The PDK used here is ASAP7 with modified .lib files: the timing, capacitance and power values were changed, while the .lef, .gds and wire RC files are unchanged. All results below are for the modified .lib, and differ from what the original PDK gives.

<file path="config.mk">
export PLATFORM = asap7
export DESIGN_NAME = unpooler
export DESIGN_NICKNAME = d
export VERILOG_FILES = /design/src/rtl/unpooler_pkg.sv /design/src/rtl/unpooler_row_buffer.sv /design/src/rtl/unpooler.sv
export SDC_FILE = /design/constraint.sdc
export NUM_CORES = 1
export LEC_CHECK = 0
export BUFFER_PORTS_ARGS = -buffer_cell BUFx2_ASAP7_75t_R
export CAP_MARGIN = 20
export CORE_MARGIN = 1
export CORE_UTILIZATION = 52
export CORNER = TC
export CTS_BUF_LIST = BUFx4_ASAP7_75t_R BUFx8_ASAP7_75t_R
export CTS_CLUSTER_DIAMETER = 5
export CTS_CLUSTER_SIZE = 25
export DETAILED_ROUTE_END_ITERATION = 8
export PLACE_DENSITY = 0.73
export SETUP_SLACK_MARGIN = 40.0
export SLEW_MARGIN = 15
export SYNTH_ARGS = -nofsm -noshare
export SYNTH_HDL_FRONTEND = slang
export SYNTH_SLANG_ARGS = --single-unit
export TC_NLDM_LIB_FILES = /design/modified/asap7sc7p5t_AO_RVT_TT_nldm_211120.lib /design/modified/asap7sc7p5t_INVBUF_RVT_TT_nldm_220122.lib /design/modified/asap7sc7p5t_OA_RVT_TT_nldm_211120.lib /design/modified/asap7sc7p5t_SIMPLE_RVT_TT_nldm_211120.lib /design/modified/asap7sc7p5t_SEQ_RVT_TT_nldm_220123.lib
</file>
<file path="constraint.sdc">
# times in ps, capacitances in fF
create_clock -name clk -period 370 [get_ports clk]
set_input_delay 74 -clock clk [delete_from_list [all_inputs] [get_ports clk]]
set_output_delay 74 -clock clk [all_outputs]
set_load 1 [all_outputs]
</file>
<file path="src/rtl/unpooler_pkg.sv">
// Shared constants and sizing helpers for the nearest-neighbour upsampler.
package unpooler_pkg;

  localparam logic [8:0] M_DEFAULT = 9'h00c;
  localparam logic [8:0] P_DEFAULT = 9'h003;
  localparam int         N_DEFAULT = 16;

  // Counter width for a 0..v-1 counter, never narrower than one bit.
  function automatic int cnt_w(input int v);
    return (v > 1) ? $clog2(v) : 1;
  endfunction

  // Pooled map side: number of distinct input columns/rows per map.
  function automatic int mp_of(input logic [8:0] m, input logic [8:0] p);
    return int'(m) / int'(p);
  endfunction

  // Geometry is legal when the block side divides the output side.
  function automatic bit geom_ok(input logic [8:0] m, input logic [8:0] p);
    return (p != 9'd0) && ((int'(m) % int'(p)) == 0) && (m != 9'd0);
  endfunction

endpackage

</file>
<file path="src/rtl/unpooler_row_buffer.sv">
// MP-deep circular shift register holding one pooled row for replay.
module row_buffer #(
  parameter int DEPTH = 4,
  parameter int W     = 16
) (
  input  logic         clk,
  input  logic         rst_n,
  input  logic         push,
  input  logic         rotate,
  input  logic [W-1:0] d,
  output logic [W-1:0] head
);

  logic [DEPTH-1:0][W-1:0] mem_q, mem_d;

  // Shift toward the head; the tail takes new data on push or the old head on rotate.
  always_comb begin
    mem_d = mem_q;
    if (push || rotate) begin
      for (int i = 0; i < DEPTH - 1; i++) mem_d[i] = mem_q[i+1];
      mem_d[DEPTH-1] = push ? d : mem_q[0];
    end
  end

  // Storage register, cleared by the block reset.
  always_ff @(posedge clk or negedge rst_n) begin
    if (!rst_n) mem_q <= '0;
    else        mem_q <= mem_d;
  end

  assign head = mem_q[0];

endmodule

</file>
<file path="src/rtl/unpooler.sv">
// Nearest-neighbour upsampler: replicates each pooled value over a p x p block.
module unpooler
  import unpooler_pkg::*;
#(
  parameter logic [8:0] m = M_DEFAULT,
  parameter logic [8:0] p = P_DEFAULT,
  parameter int         N = N_DEFAULT
) (
  input  logic         clk,
  input  logic         master_rst,
  input  logic         ce,
  input  logic [N-1:0] data_in,
  input  logic         valid_ip,
  output logic         ready_ip,
  output logic [N-1:0] data_out,
  output logic         valid_op,
  output logic         end_op
);

  localparam int P  = int'(p);
  localparam int MP = mp_of(m, p);
  localparam int HW = cnt_w(P);
  localparam int CW = cnt_w(MP);
  localparam logic [HW-1:0] H_LAST = HW'(P - 1);
  localparam logic [CW-1:0] C_LAST = CW'(MP - 1);

  if (!geom_ok(m, p)) begin : g_bad_geom
    $error("unpooler: m must be a nonzero multiple of p");
  end

  // Counters name the next output slot.
  logic [CW-1:0] col_q, col_d, prow_q, prow_d;
  logic [HW-1:0] hrep_q, hrep_d, vrep_q, vrep_d;
  logic [N-1:0]  data_out_q, data_out_d;
  logic          valid_op_q, valid_op_d;
  logic          end_op_q, end_op_d;

  logic          live, accept, emit, rotate, last_slot;
  logic [N-1:0]  head;

  // Slot decode: live row takes input at hrep 0, replay rows stream the buffer.
  always_comb begin
    live      = (vrep_q == '0);
    ready_ip  = ce && live && (hrep_q == '0);
    accept    = valid_ip && ready_ip;
    emit      = ce && (!live || (hrep_q != '0) || accept);
    rotate    = ce && !live && (hrep_q == H_LAST);
    last_slot = (prow_q == C_LAST) && (vrep_q == H_LAST) &&
                (col_q == C_LAST) && (hrep_q == H_LAST);
  end

  // Output next-state: a bubble drops valid but keeps data; ce low holds everything.
  always_comb begin
    data_out_d = data_out_q;
    valid_op_d = valid_op_q;
    end_op_d   = end_op_q;
    if (ce) begin
      valid_op_d = emit;
      end_op_d   = emit && last_slot;
      if (emit) data_out_d = !live ? head : (accept ? data_in : data_out_q);
    end
  end

  // Counter advance on each emitted output: hrep -> col -> vrep -> prow -> wrap.
  always_comb begin
    hrep_d = hrep_q;
    col_d  = col_q;
    vrep_d = vrep_q;
    prow_d = prow_q;
    if (emit) begin
      if (hrep_q != H_LAST) hrep_d = hrep_q + 1'b1;
      else begin
        hrep_d = '0;
        if (col_q != C_LAST) col_d = col_q + 1'b1;
        else begin
          col_d = '0;
          if (vrep_q != H_LAST) vrep_d = vrep_q + 1'b1;
          else begin
            vrep_d = '0;
            prow_d = (prow_q != C_LAST) ? prow_q + 1'b1 : '0;
          end
        end
      end
    end
  end

  // State registers.
  always_ff @(posedge clk or negedge master_rst) begin
    if (!master_rst) begin
      col_q      <= '0;
      prow_q     <= '0;
      hrep_q     <= '0;
      vrep_q     <= '0;
      data_out_q <= '0;
      valid_op_q <= 1'b0;
      end_op_q   <= 1'b0;
    end else begin
      col_q      <= col_d;
      prow_q     <= prow_d;
      hrep_q     <= hrep_d;
      vrep_q     <= vrep_d;
      data_out_q <= data_out_d;
      valid_op_q <= valid_op_d;
      end_op_q   <= end_op_d;
    end
  end

  row_buffer #(.DEPTH(MP), .W(N)) u_row_buffer (
    .clk    (clk),
    .rst_n  (master_rst),
    .push   (accept),
    .rotate (rotate),
    .d      (data_in),
    .head   (head)
  );

  assign data_out = data_out_q;
  assign valid_op = valid_op_q;
  assign end_op   = end_op_q;

endmodule

</file>
<file path="asap7_excerpts/config.mk">
# Some lines of asap7/config.mk
# The design's config.mk overrides what is set with ?=.
export DONT_USE_CELLS          = *x1p*_ASAP7* *xp*_ASAP7*
export DONT_USE_CELLS          += SDF* ICG*
export PLACE_DENSITY ?= 0.60
export MIN_ROUTING_LAYER       ?= M2
export MIN_CLK_ROUTING_LAYER   ?= M4
export MAX_ROUTING_LAYER       ?= M7
</file>
<file path="asap7_excerpts/tech.lef">
# Some lines of asap7/lef/asap7_tech_1x_201209.lef
LAYER M2
  TYPE ROUTING ;
  DIRECTION HORIZONTAL ;
  WIDTH 0.018 ;
  PITCH 0.045 0.036 ;
END M2
LAYER M3
  TYPE ROUTING ;
  DIRECTION VERTICAL ;
  PITCH 0.036 ;
  WIDTH 0.018 ;
END M3
LAYER M4
  TYPE ROUTING ;
  DIRECTION HORIZONTAL ;
  PITCH 0.048 ;
  WIDTH 0.024 ;
END M4
LAYER M5
  TYPE ROUTING ;
  DIRECTION VERTICAL ;
  PITCH 0.048 ;
  WIDTH 0.024 ;
END M5
LAYER M6
  TYPE ROUTING ;
  DIRECTION HORIZONTAL ;
  PITCH 0.064 ;
  WIDTH 0.032 ;
END M6
LAYER M7
  TYPE ROUTING ;
  DIRECTION VERTICAL ;
  PITCH 0.064 ;
  WIDTH 0.032 ;
  TYPE ROUTING ;
  DIRECTION VERTICAL ;
END M7
# Some lines of asap7/lef/asap7sc7p5t_28_R_1x_220121a.lef
SITE asap7sc7p5t
  CLASS CORE ;
  SIZE 0.054 BY 0.270 ;
END asap7sc7p5t
</file>
<file path="asap7_excerpts/setRC.tcl">
# Some lines of asap7/setRC.tcl
# Resistance in kohm and capacitance in fF, per um of wire. Final timing uses extracted values instead.
set_layer_rc -layer M2 -resistance 4.62311E-02 -capacitance 1.84542E-01
set_layer_rc -layer M3 -resistance 3.63251E-02 -capacitance 1.53955E-01
set_layer_rc -layer M4 -resistance 2.03083E-02 -capacitance 1.89434E-01
set_layer_rc -layer M5 -resistance 1.93005E-02 -capacitance 1.71593E-01
set_layer_rc -layer M6 -resistance 1.18619E-02 -capacitance 1.76146E-01
set_layer_rc -layer M7 -resistance 1.25311E-02 -capacitance 1.47030E-01
set_wire_rc -signal -resistance 3.23151E-02 -capacitance 1.73323E-01
set_wire_rc -clock -resistance 5.13971E-02 -capacitance 1.44549E-01
</file>
<file path="asap7_excerpts/modified/cells.lib">
/* modified .lib (not the original values) */
/* Excerpt of the modified library that the flow read. It holds, for a selection of cell families,
   the type with the most total area after synthesis of the first run. It also covers part of the
   worst setup path after layout of the first run. Delay tables are given for some arcs of that
   path, cut to the rows and columns near its slews and loads. Further tables are examples, with
   their first few index points only. All files have the units and conditions of the first.
   Everything else is left out. */
/* /design/modified/asap7sc7p5t_AO_RVT_TT_nldm_211120.lib (modified) */
library (asap7sc7p5t_AO_RVT_TT_nldm_211120) {
  delay_model : table_lookup;
  capacitive_load_unit (1,ff);
  leakage_power_unit : "1pW";
  time_unit : "1ps";
  voltage_unit : "1V";
  input_threshold_pct_fall : 50;
  input_threshold_pct_rise : 50;
  nom_voltage : 0.7;
  output_threshold_pct_fall : 50;
  output_threshold_pct_rise : 50;
  slew_lower_threshold_pct_fall : 10;
  slew_lower_threshold_pct_rise : 10;
  slew_upper_threshold_pct_fall : 90;
  slew_upper_threshold_pct_rise : 90;
  lu_table_template (delay_template_7x7_x1) {
    variable_1 : input_net_transition;
    variable_2 : total_output_net_capacitance;
  }
  power_lut_template (power_template_7x7_x1) {
    variable_1 : input_transition_time;
    variable_2 : total_output_net_capacitance;
  }
  cell (AOI21x1_ASAP7_75t_R) {
    area : 0.11664;
    leakage_power () {
      value : 223.448;
    }
    pin (Y) {
      direction : output;
      function : "(!A1 * !B) + (!A2 * !B)";
      timing () {
        related_pin : "A1";
        timing_sense : negative_unate;
        timing_type : combinational;
        cell_rise (delay_template_7x7_x1) {
          index_1 ("5, 10, 20");
          index_2 ("0.36, 0.72, 1.44");
          values ( \
            "7.97727, 9.46912, 12.3357", \
            "9.19492, 10.6726, 13.5563", \
            "11.0117, 12.7906, 15.9952" \
          );
        }
      }
      internal_power () {
        related_pin : "B";
        when : "(!A1 * !A2)";
        rise_power (power_template_7x7_x1) {
          index_1 ("5, 10");
          index_2 ("0.36, 0.72");
          values ( \
            "0.195316, 0.198355", \
            "0.190892, 0.194672" \
          );
        }
      }
    }
    pin (A1) {
      direction : input;
      capacitance : 1.10139;
    }
    pin (A2) {
      direction : input;
      capacitance : 0.953656;
    }
    pin (B) {
      direction : input;
      capacitance : 1.12303;
    }
  }
}
/* /design/modified/asap7sc7p5t_INVBUF_RVT_TT_nldm_220122.lib (modified) */
library (asap7sc7p5t_INVBUF_RVT_TT_nldm_211120) {
  lu_table_template (delay_template_7x7_x1) {
    variable_1 : input_net_transition;
    variable_2 : total_output_net_capacitance;
  }
  cell (BUFx2_ASAP7_75t_R) {
    area : 0.0729;
    leakage_power () {
      value : 155.526;
    }
    pin (Y) {
      direction : output;
      function : "A";
      timing () {
        related_pin : "A";
        timing_sense : positive_unate;
        timing_type : combinational;
        cell_rise (delay_template_7x7_x1) {
          index_1 ("5, 10, 20");
          index_2 ("1.44, 2.88, 5.76");
          values ( \
            "15.4252, 18.4452, 23.8874", \
            "17.0444, 20.001, 25.5428", \
            "19.9869, 22.9635, 28.3816" \
          );
        }
      }
    }
    pin (A) {
      direction : input;
      capacitance : 0.443452;
    }
  }
  cell (BUFx4_ASAP7_75t_R) {
    area : 0.10206;
    pin (Y) {
      direction : output;
      function : "A";
      timing () {
        related_pin : "A";
        timing_sense : positive_unate;
        timing_type : combinational;
        cell_rise (delay_template_7x7_x1) {
          index_1 ("10, 20");
          index_2 ("23.04, 46.08");
          values ( \
            "43.0132, 63.9023", \
            "46.132, 67.0017" \
          );
        }
      }
    }
    pin (A) {
      direction : input;
      capacitance : 0.447163;
    }
  }
  cell (INVx1_ASAP7_75t_R) {
    area : 0.04374;
    leakage_power () {
      value : 60.3674;
    }
    pin (Y) {
      direction : output;
      function : "!A";
      timing () {
        related_pin : "A";
        timing_sense : negative_unate;
        timing_type : combinational;
        cell_rise (delay_template_7x7_x1) {
          index_1 ("5, 10, 20");
          index_2 ("0.72, 1.44");
          values ( \
            "6.49272, 9.25077", \
            "8.1774, 10.9189", \
            "10.8976, 14.3525" \
          );
        }
      }
    }
    pin (A) {
      direction : input;
      capacitance : 0.725316;
    }
  }
}
/* /design/modified/asap7sc7p5t_OA_RVT_TT_nldm_211120.lib (modified) */
library (asap7sc7p5t_OA_RVT_TT_nldm_211120) {
  lu_table_template (delay_template_7x7_x1) {
    variable_1 : input_net_transition;
    variable_2 : total_output_net_capacitance;
  }
  cell (OA211x2_ASAP7_75t_R) {
    area : 0.11664;
    leakage_power () {
      value : 174.291;
    }
    pin (Y) {
      direction : output;
      function : "(A1 * B * C) + (A2 * B * C)";
      timing () {
        related_pin : "A1";
        timing_sense : positive_unate;
        timing_type : combinational;
        cell_rise (delay_template_7x7_x1) {
          index_1 ("5, 10");
          index_2 ("1.44, 2.88, 5.76");
          values ( \
            "17.453, 20.2305, 24.8679", \
            "18.3877, 21.1688, 25.8007" \
          );
        }
      }
    }
    pin (A1) {
      direction : input;
      capacitance : 0.571068;
    }
    pin (A2) {
      direction : input;
      capacitance : 0.604782;
    }
    pin (B) {
      direction : input;
      capacitance : 0.46076;
    }
    pin (C) {
      direction : input;
      capacitance : 0.473211;
    }
  }
}
/* /design/modified/asap7sc7p5t_SIMPLE_RVT_TT_nldm_211120.lib (modified) */
library (asap7sc7p5t_SIMPLE_RVT_TT_nldm_211120) {
  lu_table_template (delay_template_7x7_x1) {
    variable_1 : input_net_transition;
    variable_2 : total_output_net_capacitance;
  }
  power_lut_template (power_template_7x7_x1) {
    variable_1 : input_transition_time;
    variable_2 : total_output_net_capacitance;
  }
  cell (AND2x2_ASAP7_75t_R) {
    area : 0.08748;
    leakage_power () {
      value : 181.241;
    }
    pin (Y) {
      direction : output;
      function : "(A * B)";
      internal_power () {
        related_pin : "B";
        rise_power (power_template_7x7_x1) {
          index_1 ("5, 10, 20");
          index_2 ("1.44, 2.88, 5.76");
          values ( \
            "0.173346, 0.181194, 0.18923", \
            "0.169998, 0.177759, 0.185979", \
            "0.163967, 0.168471, 0.17564" \
          );
        }
      }
    }
    pin (A) {
      direction : input;
      capacitance : 0.546158;
    }
    pin (B) {
      direction : input;
      capacitance : 0.594744;
    }
  }
  cell (AND4x1_ASAP7_75t_R) {
    area : 0.10206;
    pin (Y) {
      direction : output;
      function : "(A * B * C * D)";
      timing () {
        related_pin : "D";
        timing_sense : positive_unate;
        timing_type : combinational;
        cell_rise (delay_template_7x7_x1) {
          index_1 ("40, 80, 160");
          index_2 ("0.72, 1.44, 2.88");
          values ( \
            "29.8043, 33.4233, 39.4439", \
            "33.1663, 36.8544, 43.0138", \
            "38.1158, 41.9619, 48.2948" \
          );
        }
      }
    }
    pin (A) {
      direction : input;
      capacitance : 0.671921;
    }
    pin (B) {
      direction : input;
      capacitance : 0.624349;
    }
    pin (C) {
      direction : input;
      capacitance : 0.620714;
    }
    pin (D) {
      direction : input;
      capacitance : 0.64159;
    }
  }
  cell (NAND2x1_ASAP7_75t_R) {
    area : 0.08748;
    leakage_power () {
      value : 106.746;
    }
    pin (Y) {
      direction : output;
      function : "(!A) + (!B)";
      timing () {
        related_pin : "A";
        timing_sense : negative_unate;
        timing_type : combinational;
        cell_rise (delay_template_7x7_x1) {
          index_1 ("5, 10");
          index_2 ("0.72, 1.44");
          values ( \
            "10.2733, 13.2079", \
            "11.9716, 15.0025" \
          );
        }
      }
    }
    pin (A) {
      direction : input;
      capacitance : 0.841656;
    }
    pin (B) {
      direction : input;
      capacitance : 0.841781;
    }
  }
  cell (NOR2x1_ASAP7_75t_R) {
    area : 0.08748;
    leakage_power () {
      value : 170.691;
    }
    pin (Y) {
      direction : output;
      function : "(!A * !B)";
      timing () {
        related_pin : "A";
        timing_sense : negative_unate;
        timing_type : combinational;
        cell_rise (delay_template_7x7_x1) {
          index_1 ("5, 10");
          index_2 ("0.72, 1.44");
          values ( \
            "10.3507, 13.4797", \
            "12.0276, 15.1813" \
          );
        }
      }
    }
    pin (A) {
      direction : input;
      capacitance : 1.06144;
    }
    pin (B) {
      direction : input;
      capacitance : 1.07821;
    }
  }
  cell (OR3x1_ASAP7_75t_R) {
    area : 0.08748;
    leakage_power () {
      value : 197.573;
    }
    pin (Y) {
      direction : output;
      function : "(A) + (B) + (C)";
      timing () {
        related_pin : "A";
        timing_sense : positive_unate;
        timing_type : combinational;
        cell_rise (delay_template_7x7_x1) {
          index_1 ("5, 10");
          index_2 ("0.72, 1.44");
          values ( \
            "15.0343, 18.4924", \
            "16.9279, 20.3794" \
          );
        }
      }
    }
    pin (A) {
      direction : input;
      capacitance : 0.67432;
    }
    pin (B) {
      direction : input;
      capacitance : 0.630491;
    }
    pin (C) {
      direction : input;
      capacitance : 0.630817;
    }
  }
  cell (TIEHIx1_ASAP7_75t_R) {
    area : 0.04374;
    leakage_power () {
      value : 1.64845;
    }
    pin (H) {
      direction : output;
      function : "1";
    }
  }
  cell (XOR2x2_ASAP7_75t_R) {
    area : 0.16038;
    leakage_power () {
      value : 327.834;
    }
    pin (Y) {
      direction : output;
      function : "(A * !B) + (!A * B)";
      timing () {
        related_pin : "A";
        timing_sense : positive_unate;
        timing_type : combinational;
        when : "!B";
        cell_rise (delay_template_7x7_x1) {
          index_1 ("5, 10");
          index_2 ("1.44, 2.88, 5.76");
          values ( \
            "20.8296, 24.3622, 30.4165", \
            "21.9204, 25.4506, 31.5048" \
          );
        }
      }
    }
    pin (A) {
      direction : input;
      capacitance : 1.08659;
    }
    pin (B) {
      direction : input;
      capacitance : 1.147;
    }
  }
}
/* /design/modified/asap7sc7p5t_SEQ_RVT_TT_nldm_220123.lib (modified) */
library (asap7sc7p5t_SEQ_RVT_TT_nldm_220123) {
  lu_table_template (delay_template_7x7) {
    variable_1 : input_net_transition;
    variable_2 : total_output_net_capacitance;
  }
  power_lut_template (passive_power_template_7x1) {
    variable_1 : input_transition_time;
  }
  cell (DFFASRHQNx1_ASAP7_75t_R) {
    area : 0.37908;
    leakage_power () {
      value : 354.923;
    }
    pin (QN) {
      direction : output;
      function : "IQN";
      timing () {
        related_pin : "CLK";
        timing_sense : non_unate;
        timing_type : rising_edge;
        cell_rise (delay_template_7x7) {
          index_1 ("20, 40, 80");
          index_2 ("1.44, 2.88");
          values ( \
            "61.5683, 70.0939", \
            "67.1315, 75.668", \
            "75.034, 83.5705" \
          );
        }
      }
    }
    pin (CLK) {
      direction : input;
      capacitance : 0.356432;
      internal_power () {
        when : "(!D * !RESETN * !SETN * !QN)";
        rise_power (passive_power_template_7x1) {
          index_1 ("5, 10");
          values ( \
            "0.264344, 0.261467" \
          );
        }
      }
    }
    pin (D) {
      direction : input;
      capacitance : 0.432493;
    }
    pin (RESETN) {
      direction : input;
      capacitance : 0.569638;
    }
    pin (SETN) {
      direction : input;
      capacitance : 0.831176;
    }
    ff (IQN,IQNN) {
      clear : "!SETN";
      clocked_on : "CLK";
      next_state : "!D";
      preset : "!RESETN";
    }
  }
}
</file>
# results with the modified .lib
### Word-level counts from Yosys, hierarchy flattened

Index checks and enable logic that the tools add are counted.
W data, S select, Z words.

* multiplexer cells: 7
* add/subtract/negate cells: 4
* reduce and logical (&&, ||, !) cells: 21
* bitwise logic cells: 3
* eq/ne operators: 9

Operators with widths (number)
* $mux W16: 3
* $logic_and A1 B1 Y1: 10
* $add A2 B1 Y2 const B: 4
* $eq A2 B2 Y1 const B: 4
* $mux W2: 4
* $ne A2 B2 Y1 const B: 4
* $reduce_and A3 Y1: 2
* $logic_not A2 Y1: 2
* $reduce_and A4 Y1: 1
* $logic_or A1 B1 Y1: 3
* $not A1 Y1: 3
* $ne A2 B1 Y1 const B: 1
* $reduce_and A2 Y1: 1
* $reduce_bool A2 Y1: 1
* $logic_not A1 Y1: 1

* input bits: 20
* register bits after elaboration: 90

### Longest topological paths before layout

Gate-level depths: netlist of the first run.

* depth in word-level cells: 7
* gate-level depth with buffers: 7
* gate-level depth less buffers: 4

### Cells and area by module

A second synthesis of the first run with hierarchy kept.

* cell total of the unflattened synthesis: 432
* area, all modules: 64.137 um2

Modules (own cells, without submodules)
* row_buffer: seq. area each 24.261 um2, cells each 277, area an instance 43.346 um2, instances 1
* unpooler: seq. area each 9.856 um2, cells each 155, area an instance 20.791 um2, instances 1

### Worst setup path before layout of the first run

No wires, ideal clock.

* path type: reg-to-reg
* from: register hrep_q[1]
* to: register prow_q[1]
* cell stages (with the launch flop): 5
* slack: 116.9 ps
* arrival time: 234.4 ps
* clock period less this slack: 253.1 ps
* setup time: 18.7 ps
* data required time: 351.3 ps
* buffers on the path: 1
* cell sequence: DFFASRHQNx1 BUFx2 OR4x2 OR4x1 XOR2x2

* cells in the longest elaborated chain, start to end: 6
* elaborated cells between the ends (all ways): 10
* classes of those cells: eq/ne: 1; bitwise: 1; reduce/logical: 8

RTL lines
* from (decl): RTL line unpooler.sv:33 `logic [HW-1:0] hrep_q, hrep_d, vrep_q, vrep_d;`
* from (signal assigned): RTL line unpooler.sv:100 `hrep_q <= hrep_d;`
* $logic_not A2 Y1: RTL line unpooler.sv:44 `ready_ip = ce && live && (hrep_q == '0);`
* $logic_and A1 B1 Y1: RTL line unpooler.sv:44
* $logic_and A1 B1 Y1: RTL line unpooler.sv:45 `accept = valid_ip && ready_ip;`
* $logic_or A1 B1 Y1: RTL line unpooler.sv:46 `emit = ce && (!live || (hrep_q != '0) || accept);`
* $logic_and A1 B1 Y1: RTL line unpooler.sv:46
* $reduce_and A4 Y1 (no source line) *
* to (signal assigned): RTL line unpooler.sv:99 `prow_q <= prow_d;`
* to (decl): RTL line unpooler.sv:32 `logic [CW-1:0] col_q, col_d, prow_q, prow_d;`

Mark *: on every way between the ends. The rest lies on a longest branch, timed or not.
A chain may end at the register's enable or synchronous reset.

### Worst setup path in the final report of the first run

* from: register vrep_q[0]
* to: output ready_ip

* cells in the longest elaborated chain, start to end: 3

RTL lines
* from (decl): RTL line unpooler.sv:33
* from (signal assigned): RTL line unpooler.sv:101 `vrep_q <= vrep_d;`
* $logic_not A2 Y1: RTL line unpooler.sv:43 `live = (vrep_q == '0);`
* $logic_and A1 B1 Y1 (2 in a row): RTL line unpooler.sv:44
* to (decl): RTL line unpooler.sv:14 `output logic ready_ip,`

Every way passes these cells.

### Cells and area after synthesis of the first run, for the excerpt's cell types

Cells by type
* DFFASRHQNx1: number 90, area of all instances 34.117 um2
* AOI21x1: number 50, area of all instances 5.832 um2
* AND2x2: number 34, area of all instances 2.974 um2
* NAND2x1: number 33, area of all instances 2.887 um2
* OA211x2: number 17, area of all instances 1.983 um2
* INVx1: number 40, area of all instances 1.750 um2
* NOR2x1: number 17, area of all instances 1.487 um2
* BUFx2: number 16, area of all instances 1.166 um2
* XOR2x2: number 3, area of all instances 0.481 um2
* AND4x1: number 2, area of all instances 0.204 um2
* OR3x1: number 2, area of all instances 0.175 um2
* TIEHIx1: number 1, area of all instances 0.044 um2
* types not in the excerpt (17): number 60, area of all instances 7.188 um2
* all cells: number 365, area of all instances 60.288 um2

### Worst setup path after layout of the first run, arc by arc

Loads are pin plus wire capacitance. Wire resistance can move a delay away from a plain table lookup.

* path type: reg-to-output
* clock arrival at the launching flip-flop: 54.3 ps

Arc by arc
* DFFASRHQNx1: timing arc CLK->QN, edges rise->rise, input wire delay 0.0 ps, input transition 21.0 ps, output load 1.66 fF, cell delay 63.0 ps
* AND2x2: timing arc B->Y, edges rise->rise, input wire delay 0.3 ps, input transition 28.5 ps, output load 1.58 fF, cell delay 22.9 ps
* BUFx4: timing arc A->Y, edges rise->rise, input wire delay 0.0 ps, input transition 10.9 ps, output load 31.17 fF, cell delay 47.9 ps
* AND4x1: timing arc D->Y, edges rise->rise, input wire delay 1.5 ps, input transition 73.1 ps, output load 0.48 fF, cell delay 31.3 ps
* BUFx2: timing arc A->Y, edges rise->rise, input wire delay 0.0 ps, input transition 12.1 ps, output load 1.17 fF, cell delay 17.1 ps

* arrival time: 238.4 ps
* data required time: 296.0 ps
* slack: 57.6 ps

# results with the modified .lib
==> results.md, run 1 <==
* GRT overflow at 0
* PD cells at 15,700 nW/um^2
* Ys Warns at 1
* Slowest-stage cell, CP: DFFASRHQNx1
* Port Buffer Count at 38
* Largest net degree at the start of global routing at between 50 and 60
* WP data arrival at roughly 240 ps
* Die width at 12.8 um
* Yosys top cell area share at a little under three fifths
* Overall Power at approximately 1.1 mW
* CTS HTree Levels at 3
* Largest stage delay, worst path at 63 ps
* Total GRT Usage at 8.11%
* Detailed Place HPWL at 673 um
* MaxCap Viol Count at 0
* Slew headroom at 55.8%
* Syn avg cell area at 0.165 sq um
* Drt pass-1 iters at 4
* Status: finished clean
* Register area share after synthesis at approximately 57%
* First-pass GRT wire length at ~1.7 mm
* Inserted Diodes at 0
* # fillers at 579
* Worst skew pair latency at between 50 and 60 ps
* Initial Util at 53.5%
* Die area at about 160 sq um
* Clock sink count at 90
* Share of layout cells above drive strength 1 at roughly 28%
* Peak VDD IR at 7.33 mV
* Cell taking the most area after synthesis: DFFASRHQNx1
* Final Setup Violations at 0
* Chip height at 12.8 um
* Worst reg2reg path startpoint: hrep_q[1]$_DFFE_PN0P_
* Final cycle utilization of the critical path at 84.4%
* Mapped Area at 60.3 sq um
* Design area at 69.7 sq um
* Core Util, Final at 61.9%
* Via count at 3,794
* Async set-reset flop share out of synthesis at 100%
* # nets final at between 500 and 600
* Mapped Cells at 365
* CP endpoint kind: output port
* Vias per cell at about 6.7
* Fin Clk Skew at 3.07 ps
* Crit path cell chain: AND2x2, BUFx4, AND4x1, BUFx2
* Synth area leaders: DFFASRHQNx1, AOI21x1, AND2x2
* Unique masters post-synth at 29
* CTS Buffer Depth at 2
* Root Buffer: BUFx4
* Layout area overhead at 15.6%
* Main flop type after synthesis: DFFASRHQNx1
* Antenna-violating nets left at 0
* CTS tree: built
* Worst min path class: in -> async
* DRC viols at 0
* Req. time, crit path at 296 ps
* Vias in the first global route at 3,471
* Worst-Margin Slew at about 140 ps
* Total CTS buffers at 9
* Setup CP Type: reg -> out
* Core area at 113 sq um
* Crit path buffers/inverters at 2
* Crit Path Max Fanout at 35
* Startpoint Class: flip-flop
* Clock-pin slew on the worst setup and hold paths at around 22 ps
* Routability cong. at ~0.50
* Final Worst Setup Slack at 57.6 ps
* Maximum clock frequency at roughly 3200 MHz
* RSZ-0062 raised after global routing: false
* Row cnt at 39
* Crit path time final at 312 ps
* CTS Hold Buffers Added at 0
* Max Slew Vio Count at 0
* Setup TNS at 0 ps
* I/O pin count at 39
* Hold Fails Final Rpt at 0
* Initial DRC Count at about 170
* Pleak at 58.0 nW
* Crit-path leading delay family: buffers and inverters
* Number of synthesized register bits at 90
* WL/cell at 1.80 um
* Total Routed Length at 1.02 mm
* Worst slack, placed at 71.4 ps
* Dpl cell area at 68.1 sq um
* Crit path from: vrep_q[0]$_DFFE_PN0P_
==> cells in the final DEF, fill, tap and decap left out <==
master / instances
DFFASRHQNx1: 90
AND4x2: 1
NAND2x2: 1
AO21x1: 4
NOR2x1: 17
AO221x1: 16
OR4x1: 1
OAI21x1: 3
AOI211x1: 1
NOR2x2: 1
BUFx6f: 4
AOI21x1: 50
TIEHIx1: 90
BUFx2: 38
INVx2: 3
XOR2x2: 3
NOR3x1: 1
BUFx4: 11
AND4x1: 2
OR5x1: 1
OR4x2: 1
INVx3: 2
OA211x2: 17
OA21x2: 17
NAND2x1: 33
OR3x1: 2
AND2x2: 34
INVx4: 1
AND5x2: 1
AND3x1: 2
INVx1: 40
AND5x1: 1
BUFx3: 3
==> final cells by class <==
type                    instances  area (sq um)  area share [%]
well taps                      78          2.27            3.26
tie cells                      90          3.94            5.65
clock buffers                  10          1.02            1.46
flip-flops and latches         90          34.1            49.0
inverters                      40          1.75            2.51
multi-input cells             210          22.5            32.2
repair buffers                 46          3.72            5.34
clock inverters                 6         0.408           0.586
==> synth_stat cells, types with 2 or more instances <==
| master | count |
|---|---|
| AND4x1 | 2 |
| AND2x2 | 34 |
| INVx1 | 40 |
| NAND2x1 | 33 |
| OA211x2 | 17 |
| OAI21x1 | 3 |
| AO21x1 | 4 |
| BUFx2 | 16 |
| OA21x2 | 17 |
| DFFASRHQNx1 | 90 |
| AND3x1 | 2 |
| XOR2x2 | 3 |
| BUFx3 | 7 |
| AO221x1 | 16 |
| OR3x1 | 2 |
| NOR2x1 | 17 |
| AOI21x1 | 50 |
==> registers in the layout (all words and copies together) (netlist names) <==
name	flops
valid_op	1
prow_q	2
data_out	16
u_row_buffer.head	16
u_row_buffer.mem_q	48
col_q	2
vrep_q	2
hrep_q	2
end_op	1
==> report_power, final <==
part           internal, mW  leakage (nW)  switching [mW]
Sequential            0.475          20.8           0.105
Combinational         0.167          35.3           0.211
Clock                0.0504          1.84          0.0846
Total                 0.693          58.0           0.401
==> worst register-to-register path: stages, from the launching register on <==
cell and delay [ps]:
DFFASRHQNx1 101, INVx1 35, AND4x2 64, NOR2x2 24, BUFx6f 35, AOI21x1 24
==> cell families (layout without fill, tap and decap cells) <==
family          after synthesis  in the layout  synth area share (%)
simple gates                 99             99                  15.3
xor+xnor                      3              3                 0.798
compound gates              108            108                  21.2
other cells                   1             90                0.0726
flops                        90             90                  56.6
buf+inv                      64            102                  6.09
==> layer usage <==
layer,track usage [%],wire length [um],vias up
M7,0,0,-
M6,0,0,0
M5,2.83,32,0
M4,2.36,89,34
M3,15.1,494,203
M2,19.9,407,2188
M1,-,-,1369
==> per-stage QoR <==
stage / cells / hold slack, ps
floorplan: 454 / 52.5
global placement: 552 / 55.1
detailed placement: 552 / 54.9
CTS: 570 / 35.8
global route: 570 / 33.9
finish: 570 / 34.4
==> path summary, 6_finish.rpt <==
path / end / slack [ps] / depth (start not counted)
setup / recovery: ready_ip / 58 / 4
hold / removal: u_row_buffer.mem_q[41]$_DFFE_PN0P_ / 34 / 1
setup reg to reg: u_row_buffer.mem_q[26]$_DFFE_PN0P_ / 69 / 5
hold reg to reg: end_op$_DFFE_PN0P_ / 54 / 1
max in group asynchronous: u_row_buffer.head[8]$_DFFE_PN0P_ / 241 / 2
min in group clk: end_op$_DFFE_PN0P_ / 38 / 2
==> what timing repair did <==
item / in CTS / in global routing
resized for setup: 1 / 0
endpoints found under the setup margin: 1 / 0
setup buffers: 2 / 0
No activity file was read; power rests on OpenSTA's default activity.
==> inputs of run 2 (changes only) <==
--- a/config.mk
+++ b/config.mk
@@ -14,7 +14,7 @@
 export CTS_CLUSTER_DIAMETER = 5
 export CTS_CLUSTER_SIZE = 25
 export DETAILED_ROUTE_END_ITERATION = 8
-export PLACE_DENSITY = 0.73
+export PLACE_DENSITY = 0.75
 export SETUP_SLACK_MARGIN = 40.0
 export SLEW_MARGIN = 15
 export SYNTH_ARGS = -nofsm -noshare
==> constraint.sdc (replaced) <==
# times in ps, capacitances in fF
create_clock -name clk -period 255 [get_ports clk]
set_input_delay 51 -clock clk [delete_from_list [all_inputs] [get_ports clk]]
set_output_delay 51 -clock clk [all_outputs]
set_load 1 [all_outputs]
# results with the modified .lib
==> run 2 against run 1 <==
Net effect:
- wire length grew 28%
- critical path depth did not move
- hold slack worse by 28 ps
- via count rose by 12%
- global-route usage is 1.9 points higher
- total power increased by 78%
==> results.md, run 2 (synthesis results as in run 1) <==
* Status: finished clean
* RSZ-0062 raised after global routing: true
* Crit path time final at 247 ps
* Final Worst Setup Slack at 7.80 ps
* First-pass GRT wire length at 2.06 mm
* Worst skew pair latency at 55 ps
* GRT overflow at 0
* Setup TNS at 0 ps
* Startpoint Class: flip-flop
* Peak VDD IR at 12.5 mV
* Vias per cell at between 6 and 7
* Clock sink count at 90
* Final Setup Violations at 0
* Core Util, Final at 73.0%
* PD cells at 23,700 nW/um^2
* Design area at between 80 and 90 sq um
* Total Routed Length at 1.31 mm
* Initial DRC Count at 180
* WL M4 at 136 um
* Routed wl M3 at around 690 um
* Worst min path class: in -> async
* CTS Buffer Depth at 2
* Drt pass-1 iters at 3
* Non-Filler Instances at between 600 and 700
* CP endpoint kind: output port
* Commonest cells after routing, fill and taps aside: DFFASRHQNx1, TIEHIx1, AOI21x1
* WL/cell at ~2.1 um
* Max layer used: M5
* Worst-Margin Slew at 109 ps
* Total GRT Usage at 9.99%
* Final cycle utilization of the critical path at a little over nine tenths
* CTS HTree Levels at 3
* Worst slack, placed at 8.37 ps
* Largest Register: u_row_buffer.mem_q
* Req. time, crit path at a little over 200 ps
* Routability cong. at 0.526
* MaxCap Viol Count at 0
* M2 WL at 446 um
* Crit Path Max Fanout at 2
* CTS tree: built
* Detailed Place HPWL at 720 um
* Worst Hold Slack at 6.30 ps
* Core area at 113 sq um
* WP data arrival at 196 ps
* Port Buffer Count at 38
* Slew headroom at 65.9%
* Overall Power at 1.95 mW
* Initial Util at 53.5%
* Maximum clock frequency at 4050 MHz
* Dpl cell area at between 60 and 70 sq um
* Fin Clk Skew at 3.20 ps
* Hold Fails Final Rpt at 0
* Antenna-violating nets left at 0
* # nets final at 560
* DRC viols at 0
* Placed Instances at 565
* Root Buffer: BUFx4
* Setup CP Type: reg -> out
* Vias in the first global route at 3,946
* Via count at between 4,000 and 5,000
* Die width at 12.8 um
* Chip height at 12.8 um
* Inserted Diodes at 0
* Die area at 163 sq um
* Layout area overhead at 36.3%
* Share of layout cells above drive strength 1 at 41.5%
* Clock-pin slew on the worst setup and hold paths at 21 ps
* Row cnt at 39
* Total CTS buffers at 9
* Pleak at 87.1 nW
* Max reg flops at 48
* Max Slew Vio Count at 0
* I/O pin count at 39
* Largest net degree at the start of global routing at 38
run 2: cell types whose count changed in the layout (fill, tap and decap cells not counted), moves of 2 or more:
cell	change
NAND2x2	+17
BUFx6f	+20
NAND2x1	-17
AND2x2	-25
NOR2x2	+16
NOR2x1	-16
BUFx3	+16
BUFx12f	+17
BUFx8	+2
AND2x4	+25
run 2: critical path: stages (launching register included):
cell,delay [ps]
DFFASRHQNx1,65
AND2x4,21
BUFx12f,14
AND4x1,25
BUFx3,16
run 2: area by class of cell:
class / count / area (sq um)
clock buffers: 12 / 1.37
tie cells: 90 / 3.94
repair buffers: 98 / 12.4
well taps: 78 / 2.27
multi-input cells: 211 / 26.1
inverters: 40 / 1.76
flip-flops and latches: 90 / 34.1
clock inverters: 4 / 0.248
fillers: 479 / 30.4
run 2: power breakdown:
part / internal, mW / leakage [nW] / switching (mW)
registers: 0.689 / 20.8 / 0.179
clock network: 0.0946 / 2.18 / 0.119
logic: 0.449 / 64.1 / 0.415
total: 1.23 / 87.1 / 0.713
run 2: what timing repair did:
action | CTS | global route
setup buffers | 18 | 8
pin swaps | 10 | 7
gates cloned | 15 | 1
hold endpoints to repair | 0 | 0
endpoints found under the setup margin | 84 | 88
hold buffers | 0 | 0
gates resized for setup | 82 | 41
run 2: per-layer routing:
layer  global-route usage, %  vias up
M4                      2.14       36
M5                      3.01        0
M7                         0        -
M1                         -     1476
M3                      21.1      289
M2                      22.7     2457
M6                         0        0
run 2: path summary, 6_finish.rpt:
| kind | start | endpoint | slack (ps) | depth (start not counted) |
|---|---|---|---|---|
| max in group asynchronous | master_rst | u_row_buffer.mem_q[22]$_DFFE_PN0P_ | 172 | 2 |
| min reg2reg | end_op$_DFFE_PN0P_ | end_op$_DFFE_PN0P_ | 53 | 1 |
| max | vrep_q[0]$_DFFE_PN0P_ | ready_ip | 8 | 4 |
| max reg2reg | hrep_q[0]$_DFFE_PN0P_ | prow_q[1]$_DFFE_PN0P_ | 13 | 5 |
| min in group clk | ce | end_op$_DFFE_PN0P_ | 9 | 2 |
| min | master_rst | valid_op$_DFFE_PN0P_ | 6 | 1 |
==> inputs of run 3 (changes only) <==
--- a/config.mk
+++ b/config.mk
@@ -10,7 +10,7 @@
 export CORE_MARGIN = 1
 export CORE_UTILIZATION = 52
 export CORNER = TC
-export CTS_BUF_LIST = BUFx4_ASAP7_75t_R BUFx8_ASAP7_75t_R
+export CTS_BUF_LIST = BUFx8_ASAP7_75t_R
 export CTS_CLUSTER_DIAMETER = 5
 export CTS_CLUSTER_SIZE = 25
 export DETAILED_ROUTE_END_ITERATION = 8
==> constraint.sdc (replaced) <==
# times in ps, capacitances in fF
create_clock -name clk -period 255 [get_ports clk]
set_input_delay 12.75 -clock clk [delete_from_list [all_inputs] [get_ports clk]]
set_output_delay 12.75 -clock clk [all_outputs]
set_load 1 [all_outputs]
# results with the modified .lib
==> run 3 against run 2 <==
Net effect:
- flip-flop and latch count did not move
- register-to-register slack improved by 9 ps
- non-clock buffer count rose by 12
- global-route usage fell by 1.5 points
- cell count rose by 2.2%
- count of clock-buffer cells in the layout fell by 1
- total power fell by 3.8%
- critical path type is now reg -> reg
==> results.md, run 3 (synthesis results as in run 1) <==
* Initial DRC Count at roughly 90
* Root Buffer: BUFx8
* Core area at 113 sq um
* Pleak at 76.8 nW
* Crit-path leading delay family: compound AO/OA/AOI/OAI gates
* Drt pass-1 iters at 3
* Placed Instances at roughly 560
* Total Routed Length at around 1.2 mm
* Worst min path class: in -> reg
* Share of layout cells above drive strength 1 at 39.0%
* Final Setup Violations at 0
* Crit path from: hrep_q[1]$_DFFE_PN0P_
* Crit Path Max Fanout at 6
* Worst reg2reg path endpoint: u_row_buffer.mem_q[52]$_DFFE_PN0P_
* Initial Util at 53.5%
* Vias per cell at roughly 6.5
* Startpoint Class: flip-flop
* Peak VDD IR at 13.4 mV
* Design area at 79.2 sq um
* Clock-pin slew on the worst setup and hold paths at 14 ps
* Req. time, crit path at 295 ps
* Largest net degree at the start of global routing at 36
* Vias in the first global route at 3,720
* # fillers at 531
* Hold Fails Final Rpt at 0
* Inserted Diodes at 0
* PD cells at 23,600 nW/um^2
* Chip height at around 13 um
* Worst skew pair latency at around 46 ps
* Final cycle utilization of the critical path at 91.3%
* Slew headroom at 64.2%
* Fin Clk Skew at 2.22 ps
* Largest stage delay, worst path at roughly 57 ps
* MaxCap Viol Count at 0
* Final Worst Setup Slack at 22.1 ps
* CTS HTree Levels at 3
* Maximum clock frequency at 4290 MHz
* Status: finished clean
* Worst slack, placed at 7.71 ps
* Layout area overhead at 31.3%
* Commonest cells after routing, fill and taps aside: DFFASRHQNx1, TIEHIx1, BUFx2
* Dpl cell area at 69.3 sq um
* WL/cell at 1.86 um
* # nets final at between 500 and 600
* Setup TNS at 0 ps
* Setup CP Type: reg -> reg
* WP data arrival at between 200 and 300 ps
* Crit path cell chain: BUFx6f, BUFx6f, AND4x1, OA211x2, BUFx6f, NOR2x1, AO221x1
* Total CTS buffers at 9
* I/O pin count at 39
* Max reg flops at 48
* Antenna-violating nets left at 0
* Critical Path Sink: u_row_buffer.mem_q[52]$_DFFE_PN0P_
* Largest Register: u_row_buffer.mem_q
* Total GRT Usage at 8.45%
* Non-Filler Instances at 637
* First-pass GRT wire length at 1.77 mm
* CTS Buffer Depth at 2
* Worst reg2reg path startpoint: hrep_q[1]$_DFFE_PN0P_
* Max Slew Vio Count at 0
* Overall Power at 1.87 mW
* RSZ-0062 raised after global routing: true
* Row cnt at 39
* R2R cell count at 7
* Crit path buffers/inverters at 3
* CTS tree: built
* GRT overflow at 0
* Clock sink count at 90
* Routability cong. at 0.538
* Via count at around 4,100
* Die width at 12.8 um
* Die area at 163 sq um
* Crit path time final at between 200 and 250 ps
* CP endpoint kind: flip-flop
* R2r setup slk at about 22 ps
* Detailed Place HPWL at 686 um
* Port Buffer Count at 38
* Worst-Margin Slew at 115 ps
* Hold depth at 3
* DRC viols at 0
* Slowest-stage cell, CP: DFFASRHQNx1
* Most used cell, CP: BUFx6f
* Critical Path Stages at 7
-- run 3: cell types whose count changed in the layout (fill, tap and decap cells not counted), sizes merged --
cell   previous run  this run
BUF             110       121
INV              44        45
OA211            17        19
-- run 3: worst min-delay path by stage --
stage	end	startpoint	slack [ps]
after CTS	end_op$_DFFE_PN0P_	ce	2
after global routing	u_row_buffer.mem_q[55]$_DFFE_PN0P_	data_in[7]	4
after floorplan	col_q[0]$_DFFE_PN0P_	master_rst	-8
after detailed placement	data_out[1]$_DFFE_PN0P_	master_rst	33
final	u_row_buffer.mem_q[57]$_DFFE_PN0P_	data_in[9]	6
after global placement	data_out[1]$_DFFE_PN0P_	master_rst	32
-- run 3: worst register-to-register path: stages (launching register included) --
cell,delay (ps)
DFFASRHQNx1,57
BUFx6f,19
BUFx6f,17
AND4x1,35
OA211x2,33
BUFx6f,25
NOR2x1,11
AO221x1,30
-- run 3: timing repair --
item	4_1_cts	5_1_grt
gates cloned	7	10
endpoints found under the hold margin	63	0
pin swaps	8	8
endpoints found under the setup margin	86	86
hold buffers	20	0
setup buffers	12	9
resized for setup	23	39
-- run 3: through the flow --
| step | utilization, % | hold WS [ps] |
|---|---|---|
| final | 70.3 | 6.29 |
| after global routing | 70.3 | 3.90 |
| after CTS | 67.4 | 1.57 |
| after detailed placement | 61.5 | 33.2 |
| after global placement | 61.5 | 32.2 |
| after floorplan | - | -8.41 |
-- run 3: power breakdown --
group | internal (mW) | leakage, nW | total [mW] | switching [mW]
clock network | 0.142 | 3.33 | 0.264 | 0.122
logic | 0.389 | 52.7 | 0.767 | 0.378
registers | 0.693 | 20.8 | 0.841 | 0.148
-- run 3: layer usage --
metal	vias to the layer above	wire length (um)	GRT usage [%]
M7	-	0	0
M1	1511	-	-
M6	0	0	0
M4	31	140	2.72
M2	2327	405	19.1
M3	269	611	17.4
M5	0	30	2.36
-- run 3: area by class of cell --
type | instances | area [sq um] | area share [%]
inverters | 40 | 1.79 | 2.27
multi-input cells | 213 | 23.5 | 29.7
clock inverters | 5 | 0.306 | 0.387
repair buffers | 110 | 11.3 | 14.3
tie cells | 90 | 3.94 | 4.97
well taps | 78 | 2.27 | 2.87
clock buffers | 11 | 1.92 | 2.43
flip-flops and latches | 90 | 34.1 | 43.1
